<file path="src/rtl/mux_n_arb_if.sv">
// rtl/mux_n_arb_if.sv - channel/output handshake bundle for the N-input selector
interface mux_n_arb_if #(
    parameter int WIDTH = 32,
    parameter int N     = 4,
    parameter int SEL_W = 2
);
    logic [N*WIDTH-1:0] In_Data;
    logic [N-1:0]       In_Valid;
    logic [N-1:0]       In_Ready;
    logic [SEL_W-1:0]   In_Sel;
    logic [WIDTH-1:0]   Out_Data;
    logic               Out_Valid;
    logic               Out_Ready;
    logic [SEL_W-1:0]   Out_Chan;

    modport slave (
        input  In_Data,
        input  In_Valid,
        input  In_Sel,
        input  Out_Ready,
        output In_Ready,
        output Out_Data,
        output Out_Valid,
        output Out_Chan
    );

    modport master (
        output In_Data,
        output In_Valid,
        output In_Sel,
        output Out_Ready,
        input  In_Ready,
        input  Out_Data,
        input  Out_Valid,
        input  Out_Chan
    );
endinterface

</file>
<file path="src/rtl/mux_n_arb.sv">
// rtl/mux_n_arb.sv - N-input handshake selector, explicit-select or round-robin, registered output
module mux_n_arb #(
    parameter int WIDTH = 32,
    parameter int N     = 4,
    parameter int SEL_W = 2,
    parameter int MODE  = 0
) (
    input  logic          clk,
    input  logic          rst,
    mux_n_arb_if.slave    bus
);
    localparam logic [SEL_W-1:0] LAST = SEL_W'(N - 1);

    logic               out_valid_q;
    logic [WIDTH-1:0]   out_data_q;
    logic [SEL_W-1:0]   out_chan_q;
    logic [SEL_W-1:0]   ptr_q;

    logic               can_accept;
    logic               grant_ok;
    logic [SEL_W-1:0]   grant;
    logic [SEL_W-1:0]   scan_idx;
    int                 scan_sum;
    logic [N-1:0]       ready;
    logic               xfer;
    logic [WIDTH-1:0]   chan_data [N];
    logic [WIDTH-1:0]   sel_data;

    for (genvar i = 0; i < N; i++) begin : g_unpack
        assign chan_data[i] = bus.In_Data[i*WIDTH +: WIDTH];
    end

    assign can_accept = !out_valid_q || bus.Out_Ready;

    // Round-robin scan runs from the far offset back to ptr so the closest valid channel wins.
    always_comb begin
        grant    = '0;
        grant_ok = 1'b0;
        scan_sum = 0;
        scan_idx = '0;
        if (MODE == 0) begin
            grant    = (bus.In_Sel < LAST) ? bus.In_Sel : LAST;
            grant_ok = 1'b1;
        end else begin
            for (int k = N - 1; k >= 0; k--) begin
                scan_sum = int'(ptr_q) + k;
                if (scan_sum >= N) begin
                    scan_sum = scan_sum - N;
                end
                scan_idx = SEL_W'(scan_sum);
                if (bus.In_Valid[scan_idx]) begin
                    grant    = scan_idx;
                    grant_ok = 1'b1;
                end
            end
        end
    end

    always_comb begin
        ready = '0;
        if (!rst && grant_ok && can_accept) begin
            ready[grant] = 1'b1;
        end
    end

    assign xfer     = ready[grant] && bus.In_Valid[grant];
    assign sel_data = chan_data[grant];

    always_ff @(posedge clk or posedge rst) begin
        if (rst) begin
            out_valid_q <= 1'b0;
            out_data_q  <= '0;
            out_chan_q  <= '0;
            ptr_q       <= '0;
        end else begin
            if (xfer) begin
                out_valid_q <= 1'b1;
                out_data_q  <= sel_data;
                out_chan_q  <= grant;
            end else if (bus.Out_Ready) begin
                out_valid_q <= 1'b0;
            end
            // Pointer stays at zero in explicit-select builds.
            if (MODE == 1 && xfer) begin
                ptr_q <= (grant == LAST) ? '0 : grant + SEL_W'(1);
            end
        end
    end

    assign bus.In_Ready  = ready;
    assign bus.Out_Valid = out_valid_q;
    assign bus.Out_Data  = out_data_q;
    assign bus.Out_Chan  = out_chan_q;
endmodule

</file>
<file path="src/flat_wrapper.sv">
// flat-port wrapper written by rule: the top's interface ports become plain ports
module mux_n_arb_flat 
#(
    parameter int WIDTH = 32,
    parameter int N     = 4,
    parameter int SEL_W = 2,
    parameter int MODE  = 0
)
  (clk, rst, bus_In_Data, bus_In_Valid, bus_In_Sel, bus_Out_Ready, bus_In_Ready, bus_Out_Data, bus_Out_Valid, bus_Out_Chan);
  mux_n_arb_if #(.WIDTH(WIDTH), .N(N), .SEL_W(SEL_W)) bus_i ();
  input  logic clk;
  input  logic rst;
  input wire logic [$bits(bus_i.In_Data)-1:0] bus_In_Data;
  input wire logic [$bits(bus_i.In_Valid)-1:0] bus_In_Valid;
  input wire logic [$bits(bus_i.In_Sel)-1:0] bus_In_Sel;
  input wire logic [$bits(bus_i.Out_Ready)-1:0] bus_Out_Ready;
  output wire logic [$bits(bus_i.In_Ready)-1:0] bus_In_Ready;
  output wire logic [$bits(bus_i.Out_Data)-1:0] bus_Out_Data;
  output wire logic [$bits(bus_i.Out_Valid)-1:0] bus_Out_Valid;
  output wire logic [$bits(bus_i.Out_Chan)-1:0] bus_Out_Chan;
  assign bus_i.In_Data = bus_In_Data;
  assign bus_i.In_Valid = bus_In_Valid;
  assign bus_i.In_Sel = bus_In_Sel;
  assign bus_i.Out_Ready = bus_Out_Ready;
  assign bus_In_Ready = bus_i.In_Ready;
  assign bus_Out_Data = bus_i.Out_Data;
  assign bus_Out_Valid = bus_i.Out_Valid;
  assign bus_Out_Chan = bus_i.Out_Chan;
  mux_n_arb #(.WIDTH(WIDTH), .N(N), .SEL_W(SEL_W), .MODE(MODE)) u_core (.clk(clk), .rst(rst), .bus(bus_i));
endmodule
</file>
<file path="config.mk">
export PLATFORM = asap7
export DESIGN_NAME = mux_n_arb_flat
export DESIGN_NICKNAME = d
export VERILOG_FILES = /design/src/rtl/mux_n_arb_if.sv /design/src/rtl/mux_n_arb.sv /design/src/flat_wrapper.sv
export SDC_FILE = /design/constraint.sdc
export NUM_CORES = 1
export LEC_CHECK = 0
export BUFFER_PORTS_ARGS = -buffer_cell BUFx2_ASAP7_75t_R
export CAP_MARGIN = 25
export CORE_MARGIN = 2
export CORE_UTILIZATION = 53
export CORNER = WC
export CTS_CLUSTER_SIZE = 20
export DETAILED_ROUTE_END_ITERATION = 10
export GPL_ROUTABILITY_DRIVEN = 1
export PLACE_DENSITY = 0.85
export SKIP_LAST_GASP = 1
export SYNTH_ARGS = -nofsm -noshare
export SYNTH_HDL_FRONTEND = slang
export SYNTH_SLANG_ARGS = --single-unit
export TNS_END_PERCENT = 1
</file>
<file path="constraint.sdc">
# times in ps, capacitances in fF
create_clock -name clk -period 830 [get_ports clk]
set_input_delay 0 -clock clk [delete_from_list [all_inputs] [get_ports clk]]
set_output_delay 0 -clock clk [all_outputs]
set_load 2 [all_outputs]
</file>
==> run_results.csv, run 1 <==
group,metric,value,unit
run_status,status,"finished, final reports clean",
setup_path,r2r_start,"u_core.bus.Out_Valid$_DFFE_PP0P_",
floorplan,core,90.3,µm²
sta,final.setup.tns,0,ps
yosys,synth_area_leader_cell,"DFFASRHQNx1",
yosys,synth_adder_area_share,0,%
global_route,grt-ovfl-total,0,
cts,clk_path_buf_depth,2,
placed_design,preCtsSetupSlack,228,ps
drt,vias,4739,
setup_path,startpoint_type,"primary input",
drt,postRouteAntennaNets,0,
floorplan,die_h,13.6,µm
sta,finalCritPeriodShare,63.1,%
drt,drc_errors,0,
placed_design,dp_hpwl,1130,µm
finish,nets,821,
floorplan,io_pins,176,
cts,clock_sinks,35,
placed_design,port_buffers,175,
cts,htree_levels,2,
drt,drtIter0Drc,114,
global_route,grt_max_degree,62,
yosys,synth_comb_area_leader,"compound AO/OA/AOI/OAI gates",
yosys,synth_warnings,1,
global_route,m3_usage,20.2,%
yosys,netlist_area,49.0,µm²
cts,clk_latency,78,ps
drt,dr_wl_m4,231,µm
global_route,use_m2,18.5,%
yosys,synthXorXnorAreaFrac,0,%
yosys,yosysTopAreaCellShare,27.1,%
drt,drt-m2-wl,445,µm
floorplan,die_area,185,µm²
global_route,grt_pass1_wl,2330,µm
global_route,grt.busiest_layer,"M3",
cts,clockRootBuffer,"BUFx2",
power_and_ir_drop,switchingPower,61.7,µW
drt,drt-total-wl,1540,µm
drt,vias_per_cell,6.28,
finish,fillCellCount,422,
yosys,netlist_instances,384,
sta,final_hold_viol_count,0,
flow_run,max_cap_viol_count,0,
floorplan,rows,35,
drt,wl_m3,728,µm
finish,final_util,79.2,%
floorplan,fp.dieW,13.6,µm
sta,slew_viol_final,0,
yosys,synth-main-ff-cell,"DFFASRHQNx1",
finish,antennaDiodeCount,0,
cts,numCtsBuffers,5,
power_and_ir_drop,switching_share,37.2,%
sta,setup_violations,0,
yosys,ys_top_cells_by_area,"DFFASRHQNx1 (27%), OAI21x1 (15%), AO31x2 (15%)",
setup_path,endpoint_kind,"flip-flop",
sta,rsz0062_at_grt,"no",
sta,tightest_slew,243,ps
power_and_ir_drop,powerDensity,2320,mW/mm²
global_route,grt_pass1_vias,4653,
placed_design,gp_congestion,0.561,
setup_path,worstPathRequired,872,ps
sta,min_period,524,ps
power_and_ir_drop,leakage,701,nW
hold_path,hp-class,"primary input to async pin",
yosys,ys_types,22,
yosys,avgSynthCellArea,0.128,µm²
finish,synthToLayoutAreaGrowth,46.0,%
setup_path,arrival,565,ps
sta,relSlewSlack,24.0,%
drt,post_drt_wl_per_cell,2.04,µm
drt,drt-pass1-iter-count,4,
yosys,yosys.area_share.simple,13.5,%
sta,timing.fmax,1910,MHz
cts,post_cts_resized,0,
cts,clk_pin_slew,51,ps
yosys,yosys_register_bits,35,
setup_path,worst-path-max-fanout,61,
floorplan,start_util,54.2,%
yosys,yosysSeqAreaShare,27.1,%
yosys,synth_compound_area_share,45.9,%
yosys,synthArstFlopShare,100,%
power_and_ir_drop,pwr-share-seq,32.9,%
finish,final_layout_size_suffix_gt1_share,59.9,%
sta,fin_ws,306,ps
cts,cts_tree,"built",
power_and_ir_drop,clkPwrFrac,15.0,%
global_route,use_m4,4.59,%
power_and_ir_drop,comb_power_share,52.1,%
cts,cts_setup_buffers,0,
global_route,grtUsageTotal,9.76,%
setup_path,criticalPathCategory,"primary input to flip-flop",
setup_path,cp-startpoint,"bus_In_Sel[0]",
power_and_ir_drop,peakVddDrop,1.00,mV
power_and_ir_drop,internal-power,104,µW
sta,fin_skew,7.20,ps
worst max-delay path, stage by stage:
cell and delay, ps:
BUFx4 88, INVx3 96, AO211x2 131, NAND3x2 94
BUFx2 109, OAI21x1 36
synthesized netlist by cell type (2+ instances only):
| cell | n |
|---|---|
| BUFx6f | 7 |
| NAND2x1 | 32 |
| BUFx2 | 28 |
| DFFASRHQNx1 | 35 |
| AND2x2 | 2 |
| OR2x2 | 32 |
| INVx1 | 69 |
| OAI21x1 | 65 |
| AND3x1 | 5 |
| OA211x2 | 32 |
| AO21x1 | 33 |
| AO31x2 | 32 |
| AOI21x1 | 2 |
| AO211x2 | 2 |
layer usage:
| layer | vias up | share of wire, % |
|---|---|---|
| M1 | 1847 | - |
| M2 | 2378 | 29 |
| M3 | 407 | 47 |
| M4 | 107 | 15 |
| M5 | 0 | 8.6 |
| M6 | 0 | 0 |
| M7 | - | 0 |
final cells by class:
| class | instances | area (µm²) | area share (%) |
|---|---|---|---|
| Clock buffer | 8 | 0.787 | 1.10 |
| Inverter | 70 | 3.12 | 4.36 |
| Multi-Input combinational cell | 240 | 29.1 | 40.7 |
| Sequential cell | 35 | 13.3 | 18.6 |
| Tap cell | 70 | 2.04 | 2.85 |
| Tie cell | 35 | 1.53 | 2.14 |
| Timing Repair Buffer | 297 | 21.7 | 30.3 |
through the flow:
| step | instances | total power [mW] | cell area (µm²) | hold WS [ps] |
|---|---|---|---|---|
| after CTS | 754 | 0.165 | 71.4 | 0.911 |
| after floorplan | 418 | 0.108 | 50.5 | -7.48 |
| final | 755 | 0.166 | 71.5 | 0.864 |
| after detailed placement | 633 | 0.132 | 62.4 | 20.4 |
| after global routing | 755 | 0.172 | 71.5 | 0.627 |
| after global placement | 633 | 0.131 | 62.4 | 20.0 |
path summary, 6_finish.rpt:
check,to,slack [ps],depth (start not counted)
max,u_core.bus.Out_Data[21]$_DFFE_PP0P_,306,6
min,u_core.bus.Out_Data[18]$_DFFE_PP0P_,0.9,3
max reg2reg,u_core.bus.Out_Data[21]$_DFFE_PP0P_,314,4
min reg2reg,u_core.bus.Out_Chan[1]$_DFFE_PP0P_,83,1
max in group asynchronous,u_core.bus.Out_Data[15]$_DFFE_PP0P_,774,3
min in group clk,u_core.bus.Out_Data[18]$_DFFE_PP0P_,2,5
timing repair:
| item | 4_1_cts | 5_1_grt |
|---|---|---|
| endpoints found under the hold margin | 34 | 1 |
| hold buffers | 113 | 1 |
| endpoints found under the setup margin | 0 | 0 |
registers in the layout (all words and copies together) (netlist names):
name and cells:
u_core.bus.Out_Chan 2, u_core.bus.Out_Data 32, u_core.bus.Out_Valid 1
layout by cell type, fill, tap and decap left out, types with 5 or more instances in the layout:
cell type,count
OA211x2,32
NAND2x1,32
OAI21x1,65
AND3x1,5
AO21x1,33
OR2x2,32
AO31x2,32
TIEHIx1,35
DFFASRHQNx1,35
BUFx2,302
INVx1,67
power by group through the flow:
| stage | Combinational [mW] | Clock, mW | Sequential, mW |
|---|---|---|---|
| after global placement | 0.0756 | 0 | 0.0554 |
| after detailed placement | 0.0770 | 0 | 0.0553 |
| after CTS | 0.0861 | 0.0248 | 0.0545 |
| after global routing | 0.0907 | 0.0260 | 0.0552 |
| final | 0.0864 | 0.0249 | 0.0547 |
| after floorplan | 0.0546 | 0 | 0.0537 |
kinds of logic after synthesis:
kind of cell | Yosys count
AND/OR/NAND/NOR | 73
flip-flops | 35
buffers and inverters | 108
AO/OA/AOI/OAI | 167
other | 1
(Power assumes the default switching activity.)
==> run 2, diff against run 1 <==
--- a/config.mk
+++ b/config.mk
@@ -8,12 +8,12 @@
 export BUFFER_PORTS_ARGS = -buffer_cell BUFx2_ASAP7_75t_R
 export CAP_MARGIN = 25
 export CORE_MARGIN = 2
-export CORE_UTILIZATION = 53
+export CORE_UTILIZATION = 45
 export CORNER = WC
 export CTS_CLUSTER_SIZE = 20
 export DETAILED_ROUTE_END_ITERATION = 10
 export GPL_ROUTABILITY_DRIVEN = 1
-export PLACE_DENSITY = 0.85
+export PLACE_DENSITY = 0.77
 export SKIP_LAST_GASP = 1
 export SYNTH_ARGS = -nofsm -noshare
 export SYNTH_HDL_FRONTEND = slang
==> constraint.sdc (replaced) <==
# times in ps, capacitances in fF
create_clock -name clk -period 420 [get_ports clk]
set_input_delay 0 -clock clk [delete_from_list [all_inputs] [get_ports clk]]
set_output_delay 0 -clock clk [all_outputs]
set_load 2 [all_outputs]
==> run 2 against run 1 <==
Net effect:
- non-clock buffer count increased by 12
- via count unchanged
- utilization decreased by 11 points
- combinational power increased by 99%
- sequential power increased by 94%
- critical path depth decreased by 2
- clock-buffer cell count decreased by 1
- largest power group unchanged
==> run_results.csv, run 2 (synthesis results as in run 1) <==
group,metric,value,unit
run_status,status,"finished, final reports clean",
floorplan,die_area,208,µm²
cts,cts_tree,"built",
setup_path,regToRegSetupSlack,60,ps
power_and_ir_drop,clkPwrFrac,14.9,%
hold_path,hp-class,"primary input to flip-flop",
global_route,grtUsageTotal,8.41,%
sta,timing.fmax,2480,MHz
placed_design,dp_hpwl,1120,µm
placed_design,gp_congestion,0.544,
sta,fin_skew,8.21,ps
drt,drc_errors,0,
floorplan,core,106,µm²
sta,final.setup.tns,0,ps
cts,clk_path_buf_depth,2,
setup_path,arrival,402,ps
floorplan,die_h,14.4,µm
global_route,grt_pass1_wl,2300,µm
cts,htree_levels,2,
power_and_ir_drop,switching_share,36.7,%
power_and_ir_drop,pwr-share-seq,32.5,%
drt,drt-m2-wl,473,µm
finish,layout_commonest_cell,"BUFx2",
drt,wl_m3,689,µm
finish,final_layout_size_suffix_gt1_share,60.5,%
sta,final_hold_viol_count,0,
placed_design,port_buffers,175,
setup_path,slowest_stage,"DFFASRHQNx1",
setup_path,reg2reg_depth,4,
floorplan,rows,38,
drt,vias_per_cell,6.14,
floorplan,fp.dieW,14.4,µm
sta,tightest_slew,226,ps
cts,clk_latency,78,ps
global_route,grt_pass1_vias,4706,
cts,cts_setup_buffers,0,
power_and_ir_drop,leakage,717,nW
drt,vias,4739,
setup_path,r2r_start,"u_core.bus.Out_Valid$_DFFE_PP0P_",
power_and_ir_drop,switchingPower,120,µW
finish,final_area,72.7,µm²
finish,largest_register_ffs,32,
drt,post_drt_wl_per_cell,1.94,µm
drt,drt-pass1-iter-count,4,
floorplan,io_pins,176,
setup_path,criticalPathCategory,"flip-flop to output pin",
drt,drt-total-wl,1500,µm
power_and_ir_drop,powerDensity,4500,mW/mm²
flow_run,max_cap_viol_count,0,
setup_path,rr_endpoint,"u_core.bus.Out_Data[15]$_DFFE_PP0P_",
finish,final_cell_mix,"BUFx2 (307), INVx1 (67), OAI21x1 (65)",
drt,dr_wl_m4,202,µm
cts,clock_sinks,35,
cts,clockRootBuffer,"BUFx2",
sta,slew_viol_final,0,
sta,relSlewSlack,29.5,%
setup_path,crit_chain,"OA21x2 -> BUFx4f -> AND3x1 -> BUFx2",
setup_path,worstPathRequired,420,ps
sta,finalCritPeriodShare,95.8,%
power_and_ir_drop,comb_power_share,52.6,%
setup_path,endpoint_kind,"output pin",
hold_path,min_from,"bus_In_Data[8]",
global_route,grt-ovfl-total,0,
finish,synthToLayoutAreaGrowth,48.3,%
finish,nets,833,
drt,drtIter0Drc,62,
placed_design,preCtsSetupSlack,49.9,ps
hold_path,hold_depth,5,
cts,clk_pin_slew,50,ps
power_and_ir_drop,peakVddDrop,2.06,mV
finish,fillCellCount,558,
floorplan,start_util,46.1,%
hold_path,whs_endpoint,"u_core.bus.Out_Data[8]$_DFFE_PP0P_",
power_and_ir_drop,internal-power,206,µW
setup_path,worst-path-max-fanout,19,
cts,numCtsBuffers,5,
setup_path,startpoint_type,"flip-flop",
sta,rsz0062_at_grt,"no",
drt,postRouteAntennaNets,0,
sta,setup_violations,0,
setup_path,critPathBufInv,2,
sta,min_period,402,ps
global_route,grt_max_degree,60,
placed_design,dpl_cell_area,63.1,µm²
setup_path,crit_family,"flip-flops",
setup_path,cpPeakStageDelay,108,ps
finish,antennaDiodeCount,0,
sta,fin_ws,17.5,ps
-- run 2: cell count changes in the layout (fill, tap and decap cells not counted) --
cell    change
BUFx4f      +1
BUFx2       +5
BUFx5       +1
BUFx8       -1
BUFx10      +1
BUFx3       +4
-- run 2: worst register-to-register path: stages, from the launching register on --
cell and delay (ps):
DFFASRHQNx1 114, OA21x2 65, BUFx2 86, AO31x2 47
OAI21x1 12
-- run 2: power groups by stage --
stage	Clock [mW]	Combinational (mW)	Sequential [mW]
floorplan	0	0.108	0.106
global placement	0	0.151	0.108
detailed placement	0	0.152	0.108
CTS	0.0487	0.172	0.106
global route	0.0509	0.181	0.108
finish	0.0486	0.172	0.106
-- run 2: stage by stage --
step / cells / total power [mW] / hold WS [ps] / utilization, %
after global placement: 644 / 0.259 / 20.6 / 59.3
final: 772 / 0.327 / 2.97 / 68.3
after detailed placement: 644 / 0.261 / 20.9 / 59.3
after CTS: 772 / 0.327 / 2.89 / 68.3
after global routing: 772 / 0.339 / 0.458 / 68.3
after floorplan: 418 / 0.213 / -7.48 / -
-- run 2: layout make-up --
class / count / area [µm²] / area share (%)
inverter: 70 / 3.12 / 4.29
tap: 76 / 2.22 / 3.05
tie: 35 / 1.53 / 2.11
multi-input combinational: 240 / 29.1 / 40.0
timing repair buffer: 309 / 22.7 / 31.2
sequential: 35 / 13.3 / 18.3
clock buffer: 7 / 0.744 / 1.02
-- run 2: what timing repair did --
action | CTS | global route
setup endpoints to repair | 0 | 4
resized for setup | 0 | 1
hold buffers | 121 | 0
hold endpoints to repair | 69 | 0
-- run 2: per-layer routing --
metal  GRT usage (%)  share of wire (%)  vias up
M7                 0                  0        -
M1                 -                  -     1870
M2              15.2                 32     2430
M3              16.8                 46      338
M4              4.89                 13      101
M5              4.55                8.8        0
M6                 0                  0        0
-- run 2: how the worst max path moves through the flow --
stage | from | endpoint | slack [ps] | depth (start not counted)
global route | u_core.bus.Out_Valid$_DFFE_PP0P_ | bus_In_Ready[1] | 0.3 | 4
floorplan | u_core.bus.Out_Valid$_DFFE_PP0P_ | u_core.bus.Out_Data[10]$_DFFE_PP0P_ | 81 | 6
detailed placement | bus_In_Sel[1] | u_core.bus.Out_Data[8]$_DFFE_PP0P_ | 50 | 6
global placement | bus_In_Sel[1] | u_core.bus.Out_Data[20]$_DFFE_PP0P_ | 62 | 6
finish | u_core.bus.Out_Valid$_DFFE_PP0P_ | bus_In_Ready[1] | 18 | 4
CTS | u_core.bus.Out_Valid$_DFFE_PP0P_ | bus_In_Ready[1] | 5 | 4
==> run 3, diff against run 2 <==
--- a/config.mk
+++ b/config.mk
@@ -8,12 +8,12 @@
 export BUFFER_PORTS_ARGS = -buffer_cell BUFx2_ASAP7_75t_R
 export CAP_MARGIN = 25
 export CORE_MARGIN = 2
-export CORE_UTILIZATION = 45
+export CORE_UTILIZATION = 49
 export CORNER = WC
 export CTS_CLUSTER_SIZE = 20
 export DETAILED_ROUTE_END_ITERATION = 10
 export GPL_ROUTABILITY_DRIVEN = 1
-export PLACE_DENSITY = 0.77
+export PLACE_DENSITY = 0.79
 export SKIP_LAST_GASP = 1
 export SYNTH_ARGS = -nofsm -noshare
 export SYNTH_HDL_FRONTEND = slang
==> constraint.sdc (replaced) <==
# times in ps, capacitances in fF
create_clock -name clk -period 450 [get_ports clk]
set_input_delay 0 -clock clk [delete_from_list [all_inputs] [get_ports clk]]
set_output_delay 0 -clock clk [all_outputs]
set_load 0.5 [all_outputs]
==> run 3 against run 2 <==
Net effect:
- register-to-register slack improved by 27 ps
- clock skew fell by 1.3 ps
- wire length rose by 1.2%
- sequential power fell by 6%
- utilization rose by 7.2 points
- final area rose by 0.38%
- sequential share of layout area fell by 0.069 points
- largest cell class unchanged
==> run_results.csv, run 3 (synthesis results as in run 1) <==
group,metric,value,unit
run_status,status,"finished, final reports clean",
drt,dr_wl_m4,211,µm
floorplan,fp.dieW,14.0,µm
finish,nets,839,
sta,timing.fmax,2360,MHz
setup_path,criticalPathCategory,"flip-flop to output pin",
global_route,grt-ovfl-total,0,
drt,vias_per_cell,6.13,
power_and_ir_drop,comb_power_share,51.4,%
placed_design,dpl_cell_area,63.0,µm²
power_and_ir_drop,clkPwrFrac,14.6,%
cts,clk_latency,77,ps
finish,final_cell_mix,"BUFx2 (316), INVx1 (67), OAI21x1 (65)",
drt,drt-total-wl,1520,µm
floorplan,io_pins,176,
global_route,grt_pass1_wl,2330,µm
cts,clockRootBuffer,"BUFx2",
sta,relSlewSlack,22.4,%
floorplan,start_util,50.7,%
placed_design,port_buffers,175,
global_route,grt_pass1_vias,4670,
floorplan,core,96.6,µm²
hold_path,whs_endpoint,"u_core.bus.Out_Data[18]$_DFFE_PP0P_",
drt,vias,4751,
setup_path,arrival,424,ps
finish,final_layout_size_suffix_gt1_share,60.9,%
cts,numCtsBuffers,5,
drt,post_drt_wl_per_cell,1.95,µm
cts,cts_tree,"built",
sta,final.setup.tns,0,ps
hold_path,min_from,"bus_In_Sel[1]",
sta,finalCritPeriodShare,94.1,%
sta,slew_viol_final,0,
setup_path,worst-path-max-fanout,18,
setup_path,rr_endpoint,"u_core.bus.Out_Data[17]$_DFFE_PP0P_",
cts,cts_setup_buffers,0,
placed_design,dp_hpwl,1140,µm
placed_design,gp_congestion,0.588,
sta,final_hold_viol_count,0,
floorplan,die_h,14.0,µm
finish,antennaDiodeCount,0,
setup_path,endpoint_kind,"output pin",
drt,drtIter0Drc,93,
global_route,grtUsageTotal,9.15,%
setup_path,reg2reg_depth,5,
power_and_ir_drop,peakVddDrop,1.55,mV
drt,drt-pass1-iter-count,3,
sta,fin_skew,6.94,ps
sta,rsz0062_at_grt,"no",
power_and_ir_drop,switching_share,34.7,%
setup_path,startpoint_type,"flip-flop",
floorplan,die_area,196,µm²
drt,drt-m2-wl,453,µm
cts,clk_pin_slew,50,ps
sta,fin_ws,26.5,ps
power_and_ir_drop,powerDensity,4020,mW/mm²
setup_path,regToRegSetupSlack,88,ps
cts,clk_path_buf_depth,2,
finish,layout_commonest_cell,"BUFx2",
finish,largest_register_ffs,32,
sta,tightest_slew,248,ps
power_and_ir_drop,leakage,721,nW
drt,wl_m3,722,µm
drt,drc_errors,0,
finish,synthToLayoutAreaGrowth,48.9,%
power_and_ir_drop,switchingPower,102,µW
floorplan,rows,36,
drt,postRouteAntennaNets,0,
cts,clock_sinks,35,
global_route,grt_max_degree,63,
finish,seq_area,13.3,µm²
finish,multiInputGateArea,29.1,µm²
sta,setup_violations,0,
setup_path,r2r_start,"u_core.bus.Out_Valid$_DFFE_PP0P_",
power_and_ir_drop,pwr-share-seq,34.0,%
cts,htree_levels,2,
hold_path,hold_depth,4,
finish,final_area,72.9,µm²
flow_run,max_cap_viol_count,0,
hold_path,hp-class,"primary input to flip-flop",
finish,fillCellCount,473,
setup_path,worstPathRequired,450,ps
power_and_ir_drop,internal-power,191,µW
sta,min_period,424,ps
placed_design,preCtsSetupSlack,94.2,ps
[run 3: layer usage]
metal | global-route usage [%] | share of wire, % | vias up
M6 | 0 | 0 | 0
M4 | 4.99 | 14 | 102
M1 | - | - | 1883
M3 | 19.3 | 48 | 324
M7 | 0 | 0 | -
M5 | 4.45 | 8.4 | 0
M2 | 16.0 | 30 | 2442
[run 3: what timing repair did]
item,CTS,global route
endpoints found under the setup margin,0,0
hold buffers,127,0
endpoints found under the hold margin,34,0
gates resized for setup,0,0
[run 3: how the worst max path moves through the flow]
| stage | to | slack (ps) | from | cells after the start |
|---|---|---|---|---|
| floorplan | u_core.bus.Out_Data[10]$_DFFE_PP0P_ | 13 | rst | 7 |
| global placement | u_core.bus.Out_Data[20]$_DFFE_PP0P_ | 100 | bus_In_Sel[0] | 6 |
| detailed placement | u_core.bus.Out_Data[20]$_DFFE_PP0P_ | 94 | bus_In_Sel[0] | 6 |
| CTS | bus_In_Ready[3] | 28 | u_core.bus.Out_Valid$_DFFE_PP0P_ | 4 |
| global route | bus_In_Ready[3] | 3 | u_core.bus.Out_Valid$_DFFE_PP0P_ | 4 |
| finish | bus_In_Ready[3] | 26 | u_core.bus.Out_Valid$_DFFE_PP0P_ | 4 |
[run 3: worst max-delay path, stage by stage, from the launching register on]
cell and delay, ps:
DFFASRHQNx1 106, OA21x2 59, BUFx2 93, AND3x1 56, BUFx2 31
[run 3: power by group through the flow]
stage / clock network (mW) / registers (mW) / logic, mW
after detailed placement: 0 / 0.102 / 0.131
after global placement: 0 / 0.101 / 0.130
after global routing: 0.0460 / 0.101 / 0.159
after CTS: 0.0431 / 0.0996 / 0.151
final: 0.0428 / 0.0996 / 0.151
after floorplan: 0 / 0.0989 / 0.0893
[run 3: layout make-up]
class | instances | share of cell area [%]
flip-flops and latches | 35 | 18.2
well taps | 72 | 2.88
repair buffers | 315 | 31.7
inverters | 70 | 4.28
multi-input cells | 240 | 39.9
clock buffers | 8 | 0.980
tie cells | 35 | 2.10
[run 3: stage by stage]
stage	power, mW	util (%)	hold slack (ps)	instances
2_1_floorplan	0.188	-	-7.48	418
3_3_place_gp	0.230	65.2	19.9	640
3_5_place_dp	0.232	65.2	20.4	640
4_1_cts	0.293	75.5	0.884	775
5_1_grt	0.306	75.5	0.224	775
6_report	0.293	75.5	2.90	775
